**src/rtl/uart_puente_fifo_if.sv**
```systemverilog
// UART bridge bus: receive side, transmit side and LED status.
// slave is the bridge, master is the uart core / board side.
interface uart_puente_fifo_if #(
   parameter int NBITS      = 8,
   parameter int LOG2_DEPTH = 4
);
   logic [NBITS-1:0]    rx_data;
   logic                rx_done_tick;
   logic                tx_done_tick;
   logic [NBITS-1:0]    tx_data;
   logic                tx_start;
   logic [LOG2_DEPTH:0] fifo_count;
   logic                overflow;
   logic [1:0]          state;

   modport master (
      output rx_data, rx_done_tick, tx_done_tick,
      input  tx_data, tx_start, fifo_count, overflow, state
   );

   modport slave (
      input  rx_data, rx_done_tick, tx_done_tick,
      output tx_data, tx_start, fifo_count, overflow, state
   );
endinterface

```
**src/rtl/uart_puente_fifo.sv**
```systemverilog
// UART echo bridge with receive FIFO and optional payload transform.
// Words are retransmitted in arrival order, one per tx handshake.
module uart_puente_fifo #(
   parameter int NBITS      = 8,
   parameter int LOG2_DEPTH = 4,
   parameter int MODE       = 0
) (
   input  logic              CLK_100MHZ,
   input  logic              reset,
   uart_puente_fifo_if.slave bus
);
   localparam int DEPTH = 1 << LOG2_DEPTH;
   localparam logic [LOG2_DEPTH:0] FULL_CNT = (LOG2_DEPTH+1)'(DEPTH);

   typedef enum logic [1:0] {
      IDLE  = 2'b00,
      START = 2'b01,
      WAIT  = 2'b10
   } state_t;

   logic [NBITS-1:0]      mem_q [DEPTH];
   logic [LOG2_DEPTH-1:0] wr_ptr_q, wr_ptr_d;
   logic [LOG2_DEPTH-1:0] rd_ptr_q, rd_ptr_d;
   logic [LOG2_DEPTH:0]   count_q, count_d;
   logic                  ovf_q;
   state_t                state_q;
   logic                  tx_start_q;
   logic [NBITS-1:0]      tx_data_q;

   logic full, empty, pop, push, drop;

   function automatic logic [NBITS-1:0] xform(input logic [NBITS-1:0] x);
      case (MODE)
         1:       return x + NBITS'(1);
         2:       return ~x;
         default: return x;
      endcase
   endfunction

   assign full  = (count_q == FULL_CNT);
   assign empty = (count_q == '0);
   // a pop frees a slot in the same cycle, so a full FIFO can still accept
   assign pop   = (state_q == IDLE) && !empty;
   assign push  = bus.rx_done_tick && (!full || pop);
   assign drop  = bus.rx_done_tick && full && !pop;

   // next pointer and occupancy values
   always_comb begin
      wr_ptr_d = wr_ptr_q;
      rd_ptr_d = rd_ptr_q;
      count_d  = count_q;
      if (push) wr_ptr_d = wr_ptr_q + 1'b1;
      if (pop)  rd_ptr_d = rd_ptr_q + 1'b1;
      if (push && !pop)      count_d = count_q + 1'b1;
      else if (pop && !push) count_d = count_q - 1'b1;
   end

   // storage array, contents need no reset
   always_ff @(posedge CLK_100MHZ) begin
      if (!reset && push) mem_q[wr_ptr_q] <= bus.rx_data;
   end

   // pointers, occupancy and sticky overflow
   always_ff @(posedge CLK_100MHZ) begin
      if (reset) begin
         wr_ptr_q <= '0;
         rd_ptr_q <= '0;
         count_q  <= '0;
         ovf_q    <= 1'b0;
      end else begin
         wr_ptr_q <= wr_ptr_d;
         rd_ptr_q <= rd_ptr_d;
         count_q  <= count_d;
         if (drop) ovf_q <= 1'b1;
      end
   end

   // transmit sequencer: pop in IDLE, pulse in START, hold until done
   always_ff @(posedge CLK_100MHZ) begin
      if (reset) begin
         state_q    <= IDLE;
         tx_start_q <= 1'b0;
         tx_data_q  <= '0;
      end else begin
         tx_start_q <= 1'b0;
         case (state_q)
            IDLE: begin
               if (!empty) begin
                  tx_data_q  <= xform(mem_q[rd_ptr_q]);
                  tx_start_q <= 1'b1;
                  state_q    <= START;
               end
            end
            START: state_q <= WAIT;
            WAIT:  if (bus.tx_done_tick) state_q <= IDLE;
            default: state_q <= IDLE;
         endcase
      end
   end

   assign bus.tx_data    = tx_data_q;
   assign bus.tx_start   = tx_start_q;
   assign bus.fifo_count = count_q;
   assign bus.overflow   = ovf_q;
   assign bus.state      = state_q;
endmodule
```
**src/flat_wrapper.sv**
```systemverilog
// flat-port wrapper written by rule: the top's interface ports become plain ports
module uart_puente_fifo_flat 
#(
   parameter int NBITS      = 8,
   parameter int LOG2_DEPTH = 4,
   parameter int MODE       = 0
)
  (CLK_100MHZ, reset, bus_rx_data, bus_rx_done_tick, bus_tx_done_tick, bus_tx_data, bus_tx_start, bus_fifo_count, bus_overflow, bus_state);
  uart_puente_fifo_if #(.NBITS(NBITS), .LOG2_DEPTH(LOG2_DEPTH)) bus_i ();
  input  logic CLK_100MHZ;
  input  logic reset;
  input wire logic [$bits(bus_i.rx_data)-1:0] bus_rx_data;
  input wire logic [$bits(bus_i.rx_done_tick)-1:0] bus_rx_done_tick;
  input wire logic [$bits(bus_i.tx_done_tick)-1:0] bus_tx_done_tick;
  output wire logic [$bits(bus_i.tx_data)-1:0] bus_tx_data;
  output wire logic [$bits(bus_i.tx_start)-1:0] bus_tx_start;
  output wire logic [$bits(bus_i.fifo_count)-1:0] bus_fifo_count;
  output wire logic [$bits(bus_i.overflow)-1:0] bus_overflow;
  output wire logic [$bits(bus_i.state)-1:0] bus_state;
  assign bus_i.rx_data = bus_rx_data;
  assign bus_i.rx_done_tick = bus_rx_done_tick;
  assign bus_i.tx_done_tick = bus_tx_done_tick;
  assign bus_tx_data = bus_i.tx_data;
  assign bus_tx_start = bus_i.tx_start;
  assign bus_fifo_count = bus_i.fifo_count;
  assign bus_overflow = bus_i.overflow;
  assign bus_state = bus_i.state;
  uart_puente_fifo #(.NBITS(NBITS), .LOG2_DEPTH(LOG2_DEPTH), .MODE(MODE)) u_core (.CLK_100MHZ(CLK_100MHZ), .reset(reset), .bus(bus_i));
endmodule
```
**config.mk**
```make
export PLATFORM = ihp-sg13g2
export DESIGN_NAME = uart_puente_fifo_flat
export DESIGN_NICKNAME = d
export VERILOG_FILES = /design/src/rtl/uart_puente_fifo_if.sv /design/src/rtl/uart_puente_fifo.sv /design/src/flat_wrapper.sv
export SDC_FILE = /design/constraint.sdc
export NUM_CORES = 1
export LEC_CHECK = 0
export ABC_AREA = 0
export BUFFER_PORTS_ARGS = -buffer_cell sg13g2_buf_2
export CORE_MARGIN = 17
export CORE_UTILIZATION = 45
export DETAILED_ROUTE_END_ITERATION = 8
export PLACE_DENSITY = 0.72
export SLEW_MARGIN = 15
export SYNTH_ARGS = -nofsm -noshare
export SYNTH_HDL_FRONTEND = slang
export SYNTH_SLANG_ARGS = --single-unit
```
**constraint.sdc**
```tcl
create_clock -name CLK_100MHZ -period 1.47 [get_ports CLK_100MHZ]
set_clock_uncertainty 0.05 [all_clocks]
set_input_delay 0.2205 -clock CLK_100MHZ [delete_from_list [all_inputs] [get_ports CLK_100MHZ]]
set_output_delay 0.2205 -clock CLK_100MHZ [all_outputs]
set_load 0.03 [all_outputs]
```
# After elaboration in Yosys (flattened, before gate mapping)
# Memories as Yosys holds them, arrays and structs flattened. A register that Yosys moved wholly into a read port is not among the register bits.
# Cells that the tools add are included.
[op_classes]
addsub = 4
n_mul = 0
div = 0
n_lt_le_gt_ge = 0
n_eq_ne = 5
shifts = 0
mux = 8
n_bitwise = 2
n_reduce_logical = 19
[ops]
columns = ["cell", "count"]
rows = [
  ["two-way mux 5 bit", 2],
  ["adder 4 x 1 -> 4 bit (second input constant)", 2],
  ["logical AND 1 bit", 7],
  ["case mux 2 bit (3 select lines)", 1],
  ["adder 5 x 1 -> 5 bit (second input constant)", 1],
  ["equality test 5 bit (second input constant)", 1],
  ["zero test 1 bit", 5],
  ["zero test 5 bit", 1],
  ["subtractor 5 x 1 -> 5 bit (second input constant)", 1],
  ["two-way mux 2 bit", 2],
  ["!= test 2 bit (second input constant)", 2],
  ["AND reduction 2 bit", 2],
  ["two-way mux 1 bit", 3],
  ["equality test 2 x 1 -> 1 bit (second input constant)", 1],
  ["equality test 2 bit (second input constant)", 1],
  ["zero test 2 bit", 1],
  ["inverter 1 bit", 2],
  ["nonzero test 2 bit", 1],
  ["OR reduction 2 bit", 1],
  ["logical OR 1 bit", 1],
]
[totals]
register_bits = 17
latchBits = 0
mem_bits_rw = 128
mem_bits_ro = 0
inputBits = 12
elab_cells = 45
memories = 1
[memory_table]
columns = ["name", "depth", "word_bits", "read_ports", "rd_clocked_by_memory_dff", "write_ports", "line_no", "text"]
rows = [
  ["u_core.mem_q", 16, 8, 1, 1, 1, "uart_puente_fifo.sv:21", "logic [NBITS-1:0] mem_q [DEPTH];"],
]

# Longest topological paths before layout
# Gate-level depths: netlist (run 1).
[depth]
depth_word = 9
depth_mapped = 8

# Worst setup path before layout (run 1)
# No wires, ideal clock.
[synth_timing]
path_type = "reg-to-reg"
from = "register u_core.count_q[0] (netlist: u_core.bus.fifo_count[0])"
to = "memory u_core.mem_q[0][0]"
t_arrival_ps = 1135
path_slack_ps = 163
path_stages_with_launch = 9
path_buffers = 4
period_less_slack_ps = 1307
cell_sequence = "dfrbpq_1 -> buf_8 -> nor4_2 -> nand3_1 -> buf_4 -> buf_8 -> nand3_1 -> buf_8 -> mux2_1"
[synth_via]
elab_chain_len = 8
elab_cells_between_ends = 10
[synth_rtl]
columns = ["element", "line_no", "text"]
rows = [
  ["from (decl)", "uart_puente_fifo.sv:24", "logic [LOG2_DEPTH:0] count_q, count_d;"],
  ["from (signal assigned)", "uart_puente_fifo.sv:73", "count_q <= count_d;"],
  ["zero test 5 bit", "uart_puente_fifo.sv:41", "assign empty = (count_q == '0);"],
  ["zero test 1 bit", "uart_puente_fifo.sv:43", "assign pop = (state_q == IDLE) && !empty;"],
  ["logical AND 1 bit", "uart_puente_fifo.sv:43", ""],
  ["logical OR 1 bit (*)", "uart_puente_fifo.sv:44", "assign push = bus.rx_done_tick && (!full || pop);"],
  ["logical AND 1 bit (*)", "uart_puente_fifo.sv:44", ""],
  ["logical AND 1 bit (*)", "uart_puente_fifo.sv:60", "if (!reset && push) mem_q[wr_ptr_q] <= bus.rx_data;"],
  ["two-way mux 1 bit (*)", "uart_puente_fifo.sv:60", ""],
  ["two-way mux 1 bit (not written as such) (*)", "uart_puente_fifo.sv:60", ""],
  ["to (decl)", "uart_puente_fifo.sv:21", ""],
]
# Mark *: on every way between the ends. The rest lies on a longest branch, timed or not.

# Worst setup path after layout (run 1)
[layout_timing]
from = "register u_core.count_q[2] (netlist: u_core.bus.fifo_count[2])"
to = "memory u_core.mem_q[3][2]"
# The elaborated chain is that of the path after synthesis.

==> results.yml, run 1 <==
worst_hold_path:
  hp-class: "input port to flop"
pwr:
  irDropWorstVdd_v: 0.00830
  p_leak_nw: 890
  power_per_cell_area_nw_per_um2: 794
  power_mw: 12.8
layout:
  multiInputGateArea_um2: 5050
  num-fill-cells: 1392
  seqCellArea_um2: 7500
  fin_cells: 775
  final_nets: 782
  drive_gt1_share_pct: 13.7
  insertedDiodeCount: 0
  area_growth_syn_to_layout_pct: 21.5
synth:
  synthTopCellsByCount: "dfrbpq_1 (153), mux2_1 (137), mux4_1 (32)"
  ys_ff_latch: 153
  syn_inst: 529
  syn_avg_cell_area_um2: 25.2
  yosysWarningCount: 1
  netlist_area_um2: 13300
  synthTopCellsByArea: "dfrbpq_1 (56%), mux2_1 (19%), mux4_1 (9.2%), buf_1 (1.6%), buf_8 (1.6%)"
  synth.most_common_cell: "dfrbpq_1"
  ys.flop_type: "dfrbpq_1"
  synth_top_area_share_pct: 56.3
  yosys.area.top_type: "dfrbpq_1"
  ys_seq_area_share_pct: 56.3
  synth_cell_types: 30
place:
  dp_hpwl_um: 16000
  gp_congestion: 0.465
  port_buffers: 28
  placedCellCount: 715
  post-place-ws_ns: 0.110
clock_network:
  clk_latency_ns: 0.38
  clkTransAtPathRegs_ns: 0.02
  cts_tree: "done"
  clockBufferDepth: 3
  h-tree-depth: 5
  cts_sinks: 153
  cts_inserted_buffers: 49
  clockRootBuffer: "buf_8"
setup_path:
  cp-start-kind: "flop"
  path_class: "flop to flop"
  cp-end-kind: "flop"
  crit_arrival_ns: 1.54
  required_ns: 1.67
  path_max_fanout: 8
global_routing:
  grt-ovfl-total: 0
  grt_pass1_vias: 4976
  grt_first_pass_wirelength_um: 35600
  grt_util_all_layers_pct: 7.44
  grt_max_degree: 17
  antenna_found_initial: 0
floorplanning:
  io_pins: 29
  die-area_um2: 42400
  start_util_pct: 46.7
  taps: 0
  std_cell_rows: 44
  die_x_um: 206
  die_h_um: 206
  coreArea_um2: 28500
routing:
  first_pass_iters: 4
  vias: 4559
  wl_metal4_um: 581
  wl_per_cell_um: 29.2
  post-route-drc-count: 0
  drt_iter0_drc: 228
  drtAntennaViolNets: 0
  drt_wl_total_um: 22600
  viasPerCell: 5.88
  route.metal3.wl_um: 9710
  drt-metal2-wl_um: 12400
timing:
  finalCriticalPeriod_ns: 1.35
  rsz0062_at_grt: "no"
  max_freq_ghz: 0.742
  slew_headroom_pct: 89.7
  tns_ns: 0
  holdWs_ns: 0.0304
  finalCritPeriodShare_pct: 91.7
  drv_fanout: 1
  worstMarginPinSlew_ns: 0.258
  finalHoldViolCount: 0
  slew_viol_final: 0
  setup_violations: 0
  layout_setup_ws_ns: 0.122
run_status:
  violations: "max-fanout violations"
  status: "finished, violations left"
run:
  max-cap-violations: 0
-- area by class of cell --
class	count	share of cell area (%)
Sequential cell	153	46.4
Timing Repair Buffer	101	5.82
Clock inverter	7	0.236
Clock buffer	49	9.30
Tie cell	153	6.87
Multi-Input combinational cell	306	31.2
Inverter	6	0.202
-- worst max-delay path: stages, from the launching register on --
cell and delay, ns:
dfrbpq_1 0.23, nor4_2 0.16, nand3_1 0.15, buf_1 0.17
nand3_1 0.07, buf_2 0.19, mux2_1 0.20
-- cell usage in the layout, fill, tap and decap left out, types with 3 or more instances in the layout --
master	netlist	layout
a21o_1	9	9
a21oi_1	18	18
a22oi_1	17	17
and4_1	4	4
buf_1	30	43
buf_16	0	16
buf_2	10	42
buf_4	14	11
buf_8	9	34
dfrbpq_1	153	153
dlygate4sd3_1	0	4
inv_1	6	13
mux2_1	137	137
mux4_1	32	32
nand2_1	10	10
nand3_1	19	19
nand3b_1	3	3
nand4_1	3	3
nor2_1	18	18
nor2b_1	14	14
nor3_1	5	5
o21ai_1	6	6
tiehi	1	153
-- through the flow --
step	area, µm²	utilization, %
floorplan	14400	-
global placement	14600	51.1
detailed placement	14600	51.1
CTS	16100	56.7
global route	16200	56.7
finish	16200	56.7
-- where the power goes --
part,switching [mW],internal [mW]
Combinational,0.877,0.930
Sequential,0.183,6.20
Clock,1.42,3.24
Total,2.48,10.4
-- kinds of logic after synthesis --
family	Yosys count	synth area share [%]
muxes	169	27.8
other	1	0.0546
and+or+nand+nor	86	6.08
DFF	153	56.3
xor gates and xnor gates	1	0.109
AOI/OAI and AO/OA	50	3.88
buffers and inverters	69	5.69
-- per-layer routing --
metal,vias up,part of all wire [%],track usage [%]
Metal5,-,0,0
Metal4,0,2.6,0.126
Metal3,55,43,11.8
Metal2,2092,55,18.6
Metal1,2412,-,-
-- path summary, 6_finish.rpt --
path / cells after the start / from / end / slack [ns]
setup / recovery: 6 / u_core.bus.fifo_count[2]$_SDFFE_PP0P_ / u_core.mem_q[3][2]$_DFFE_PP_ / 0.12
hold / removal: 2 / bus_rx_data[4] / u_core.mem_q[1][4]$_DFFE_PP_ / 0.03
setup reg to reg: 6 / u_core.bus.fifo_count[2]$_SDFFE_PP0P_ / u_core.mem_q[3][2]$_DFFE_PP_ / 0.12
hold reg to reg: 2 / u_core.bus.tx_data[3]$_SDFFE_PP0P_ / u_core.bus.tx_data[3]$_SDFFE_PP0P_ / 0.26
-- what timing repair did --
action                                  CTS  global route
endpoints found under the hold margin     6             3
hold buffers                              3             1
setup buffers                             0             0
gates resized for setup                   0             2
endpoints found under the setup margin    0             2
-- registers in the layout (all words and copies together) (netlist names) --
signal and flops:
u_core.rd_ptr_q 4, u_core.bus.state 2, u_core.wr_ptr_q 4, u_core.bus.tx_data 8, u_core.bus.fifo_count 5, u_core.bus.tx_start 1
u_core.mem_q 128, u_core.bus.overflow 1
Power figures use the tool's default switching activity.
==> inputs of run 2 (changes only) <==
Settings changed: MAX_ROUTING_LAYER from default to Metal4, PLACE_DENSITY 0.72 to 0.75, REMOVE_ABC_BUFFERS from default to 1.
Clock period 1.47 ns to 1.2 ns, I/O delays scaled along.
==> run 2 against run 1 <==
Effect of this change:
- the run ends with max-fanout violations, negative setup slack unresolved
- cell count up 3.9%
- clock-buffer cell count unchanged
- die area unchanged
- critical path type is now input port to flop
- critical endpoint is now u_core.mem_q[11][4]$_DFFE_PP_
==> results.yml, run 2 (same netlist as run 1, synthesis figures left out) <==
pwr:
  pwr-share-comb_pct: 16.7
  power_mw: 16.2
  p_int_mw: 13.1
  p_sw_share_pct: 19.2
  p_seq_share_pct: 48.1
  p_leak_nw: 858
  power_frac_clock_pct: 35.2
  irDropWorstVdd_v: 0.0278
  power_per_cell_area_nw_per_um2: 957
  power.switching_mw: 3.10
timing:
  rsz0062_at_grt: "yes"
  slew_viol_final: 0
  setup_violations: 11
  worstMarginPinSlew_ns: 0.225
  finalCritPeriodShare_pct: 102
  slew_headroom_pct: 91.0
  finalHoldViolCount: 0
  finalCriticalPeriod_ns: 1.22
  layout_setup_ws_ns: -0.0235
  drv_fanout: 1
  holdWs_ns: 0.117
  max_freq_ghz: 0.817
worst_hold_path:
  hold_end: "u_core.wr_ptr_q[0]$_SDFFE_PP0P_"
  hp-class: "input port to flop"
  min_from: "bus_rx_done_tick"
  holdPathStages: 4
setup_path:
  r2r_end: "u_core.mem_q[12][5]$_DFFE_PP_"
  cp-end-kind: "flop"
  crit_arrival_ns: 1.41
  path_max_fanout: 8
  rr_worst_depth: 6
  path_class: "input port to flop"
  rrSetupSlack_ns: 0
  required_ns: 1.39
  cp-start-kind: "input port"
  crit_path_start: "reset"
  r2r_start: "u_core.bus.fifo_count[1]$_SDFFE_PP0P_"
floorplanning:
  std_cell_rows: 44
  io_pins: 29
  die_x_um: 206
  die_h_um: 206
  coreArea_um2: 28500
  taps: 0
  die-area_um2: 42400
  start_util_pct: 46.7
clock_network:
  cts_sinks: 153
  cts_tree: "done"
  cts_inserted_buffers: 49
  clk_latency_ns: 0.37
  clockBufferDepth: 3
  clockRootBuffer: "buf_8"
  h-tree-depth: 5
  clkTransAtPathRegs_ns: 0.03
layout:
  multiInputGateArea_um2: 5080
  final_nets: 812
  fin_cells: 805
  regMostFlops: "u_core.mem_q"
  largest_reg_flops: 128
  num-fill-cells: 1376
  seqCellArea_um2: 7510
  mostFrequentLayoutCell: "tiehi"
  drive_gt1_share_pct: 17.4
  postLayoutCoreUtil_pct: 59.3
  most-common-layout-cells: "tiehi (153), dfrbpq_1 (147), mux2_1 (137)"
  design_area_um2: 16900
  insertedDiodeCount: 0
  area_growth_syn_to_layout_pct: 27.0
place:
  port_buffers: 28
  placedCellCount: 726
  gp_congestion: 0.597
  dp_hpwl_um: 16200
  place_area_um2: 14900
routing:
  vias: 4654
  drt_iter0_drc: 166
  wl_per_cell_um: 28.4
  viasPerCell: 5.78
  drtAntennaViolNets: 0
  first_pass_iters: 4
  post-route-drc-count: 0
  drt_wl_total_um: 22900
run_status:
  violations: "max-fanout violations, negative setup slack"
  status: "finished, violations left"
global_routing:
  grt_max_degree: 17
  grt_util_all_layers_pct: 10.4
  grt_first_pass_wirelength_um: 36200
  grt-ovfl-total: 0
  antenna_found_initial: 0
  grt_pass1_vias: 5232
run:
  max-cap-violations: 0
==> run 2: changes by cell type in the layout (fill, tap and decap cells not counted), moves of 3 or more <==
cell           previous run  this run
a21oi_1                  18        15
buf_1                    43        46
dlygate4sd3_1             4        11
a21oi_2                   0         3
buf_4                    11         4
dfrbpq_2                  0         6
buf_8                    34        59
dfrbpq_1                153       147
==> run 2: through the flow <==
stage	setup slack, ns	setup TNS (ns)
3_3_place_gp	-0.00672	-0.0266
3_5_place_dp	-0.0405	-0.441
2_1_floorplan	-0.729	-62.32
6_report	-0.0235	-0.0800
4_1_cts	-0.00234	-0.00234
5_1_grt	-0.102	-7.32
==> run 2: how the worst max path moves through the flow <==
stage                                          to  cells past startpoint
3_5_place_dp   u_core.bus.tx_data[6]$_SDFFE_PP0P_                      7
2_1_floorplan  u_core.bus.tx_data[0]$_SDFFE_PP0P_                      4
3_3_place_gp   u_core.bus.tx_data[6]$_SDFFE_PP0P_                      7
6_report            u_core.mem_q[11][4]$_DFFE_PP_                      7
4_1_cts              u_core.mem_q[2][6]$_DFFE_PP_                      6
5_1_grt             u_core.mem_q[12][5]$_DFFE_PP_                      6
==> run 2: what timing repair did <==
| item | 4_1_cts | 5_1_grt |
|---|---|---|
| hold endpoints to repair | 26 | 2 |
| endpoints found under the setup margin | 41 | 139 |
| pin swaps | 6 | 8 |
| resized for setup | 9 | 20 |
| setup buffers | 6 | 6 |
| hold buffers | 10 | 1 |
| cloned | 0 | 0 |
==> run 2: power groups by stage <==
stage	logic (mW)	registers (mW)	clock network, mW
global route	2.92	7.82	5.97
CTS	2.62	7.78	5.73
floorplan	1.33	8.08	0
finish	2.70	7.78	5.69
global placement	2.43	7.81	0
detailed placement	2.47	7.83	0
==> run 2: final cells by class <==
| cell class | count | area share (%) |
|---|---|---|
| Clock inverter | 7 | 0.226 |
| Sequential cell | 153 | 44.4 |
| Multi-Input combinational cell | 306 | 30.1 |
| Timing Repair Buffer | 131 | 9.59 |
| Inverter | 6 | 0.193 |
| Tie cell | 153 | 6.57 |
| Clock buffer | 49 | 8.90 |
==> run 2: per-layer routing <==
layer / vias up / global-route usage (%) / routed length [µm]
Metal2: 2113 / 19.3 / 12800
Metal1: 2469 / - / -
Metal5: - / - / 0
Metal3: 72 / 11.5 / 9560
Metal4: 0 / 0.178 / 523
==> run 2: worst max-delay path, stage by stage <==
cell	delay, ns
dlygate4sd3_1	0.36
buf_2	0.08
nand2b_2	0.16
nor3_2	0.15
nand4_1	0.19
buf_8	0.14
mux2_1	0.15
==> inputs of run 3 (changes only) <==
Settings changed: CTS_CLUSTER_DIAMETER from default to 30, PLACE_DENSITY 0.75 to 0.73, SETUP_SLACK_MARGIN from default to 0.4.
==> run 3 against run 2 <==
Effect of this change:
- the flow still finishes with violations (max-fanout violations, negative setup slack)
- sequential cell count did not move
- worst hold slack improved by 0.0068 ns
- die area is the same
- clock power barely moved
- fmax decreased by 7.1%
- critical path type is now flop to flop
- critical endpoint is now u_core.bus.tx_data[2]$_SDFFE_PP0P_
- largest cell class unchanged
- highest routed layer unchanged
==> results.yml, run 3 (same netlist as run 1, synthesis figures left out) <==
pwr:
  p_leak_nw: 838
  power_mw: 17.5
  p_sw_share_pct: 19.6
  power_frac_clock_pct: 32.5
  power.switching_mw: 3.44
  irDropWorstVdd_v: 0.0194
  power_per_cell_area_nw_per_um2: 979
  p_int_mw: 14.1
  p_seq_share_pct: 44.7
  pwr-share-comb_pct: 22.8
timing:
  slew_viol_final: 0
  layout_setup_ws_ns: -0.117
  tns_ns: -3.41
  worstMarginPinSlew_ns: 0.255
  drv_fanout: 1
  finalCritPeriodShare_pct: 110
  rsz0062_at_grt: "yes"
  setup_violations: 114
  finalHoldViolCount: 0
  max_freq_ghz: 0.760
  slew_headroom_pct: 89.8
  finalCriticalPeriod_ns: 1.32
clock_network:
  cts_sinks: 153
  clk_latency_ns: 0.37
  clkTransAtPathRegs_ns: 0.03
  cts_tree: "done"
  cts_inserted_buffers: 49
  clockRootBuffer: "buf_8"
  h-tree-depth: 5
  clockBufferDepth: 3
setup_path:
  rr_worst_depth: 9
  cp-end-kind: "flop"
  crit_arrival_ns: 1.51
  required_ns: 1.39
  cp-start-kind: "flop"
  path_max_fanout: 7
  path_class: "flop to flop"
place:
  place_area_um2: 15100
  dp_hpwl_um: 17000
  gp_congestion: 0.589
  port_buffers: 28
  placedCellCount: 740
worst_hold_path:
  holdPathStages: 3
  hp-class: "input port to flop"
layout:
  final_nets: 842
  seqCellArea_um2: 7530
  largest_reg_flops: 128
  multiInputGateArea_um2: 5150
  design_area_um2: 17900
  most-common-layout-cells: "tiehi (153), mux2_1 (137), dfrbpq_1 (135)"
  regMostFlops: "u_core.mem_q"
  insertedDiodeCount: 0
  num-fill-cells: 1237
  area_growth_syn_to_layout_pct: 34.7
  fin_cells: 835
  postLayoutCoreUtil_pct: 62.9
  drive_gt1_share_pct: 22.0
  mostFrequentLayoutCell: "tiehi"
floorplanning:
  std_cell_rows: 44
  start_util_pct: 46.7
  die_x_um: 206
  die-area_um2: 42400
  io_pins: 29
  taps: 0
  coreArea_um2: 28500
  die_h_um: 206
routing:
  drt_wl_total_um: 24700
  vias: 4913
  first_pass_iters: 4
  drtAntennaViolNets: 0
  wl_per_cell_um: 29.6
  drt_iter0_drc: 206
  post-route-drc-count: 0
  viasPerCell: 5.88
global_routing:
  grt_pass1_vias: 5253
  antenna_found_initial: 0
  grt_util_all_layers_pct: 10.9
  grt_max_degree: 17
  grt_first_pass_wirelength_um: 37600
  grt-ovfl-total: 0
run_status:
  status: "finished, violations left"
  violations: "max-fanout violations, negative setup slack"
run:
  max-cap-violations: 0
-- run 3: cell types whose count changed in the layout (fill, tap and decap cells not counted), moves of 6 or more --
cell / delta
buf_1: +18
buf_16: +12
buf_2: -17
buf_8: +20
dfrbpq_1: -12
dfrbpq_2: +12
nand2_1: -6
nand2_2: +6
-- run 3: worst paths after layout --
kind,startpoint,slack [ns],end
min,bus_rx_data[6],0.12,u_core.mem_q[4][6]$_DFFE_PP_
min reg2reg,u_core.mem_q[4][6]$_DFFE_PP_,0.26,u_core.mem_q[4][6]$_DFFE_PP_
max,u_core.bus.fifo_count[2]$_SDFFE_PP0P_,-0.12,u_core.bus.tx_data[2]$_SDFFE_PP0P_
max reg2reg,u_core.bus.fifo_count[2]$_SDFFE_PP0P_,-0.12,u_core.bus.tx_data[2]$_SDFFE_PP0P_
-- run 3: what timing repair did --
item | in CTS | in global routing
pin swaps | 19 | 16
setup endpoints to repair | 169 | 169
cloned | 0 | 0
gates resized for setup | 87 | 38
endpoints found under the hold margin | 7 | 0
setup buffers | 17 | 16
hold buffers | 6 | 0
-- run 3: power by group through the flow --
stage | Sequential (mW) | Clock (mW) | Combinational (mW)
after global placement | 7.81 | 0 | 2.43
final | 7.85 | 5.70 | 3.99
after floorplan | 8.08 | 0 | 1.33
after global routing | 7.88 | 6.02 | 4.20
after CTS | 7.84 | 5.76 | 3.18
after detailed placement | 7.84 | 0 | 2.47
-- run 3: per-stage QoR --
stage / worst slack [ns] / hold WS [ns]
after floorplan: -0.729 / 0.183
after global placement: -0.0823 / 0.241
after detailed placement: -0.105 / 0.248
after CTS: -0.0294 / 0.0989
after global routing: -0.164 / 0.0992
final: -0.117 / 0.123
-- run 3: worst max-delay path, stage by stage, from the launching register on --
cell	delay, ns
dfrbpq_2	0.19
buf_4	0.08
buf_8	0.08
or4_1	0.21
o21ai_1	0.14
buf_2	0.14
buf_16	0.09
buf_16	0.07
a21o_1	0.08
a21oi_2	0.06
-- run 3: cell type report --
class	count	area share (%)
clock buffers	49	8.39
tie cells	153	6.20
inverters	6	0.182
clock inverters	7	0.213
flip-flops and latches	153	42.0
multi-input cells	306	28.7
repair buffers	161	14.3
-- run 3: metal layers --
layer	GRT usage (%)	vias to the layer above	routed length (µm)
Metal4	0.314	0	713
Metal1	-	2541	-
Metal3	11.5	110	9880
Metal2	20.6	2262	14100
Metal5	-	-	0
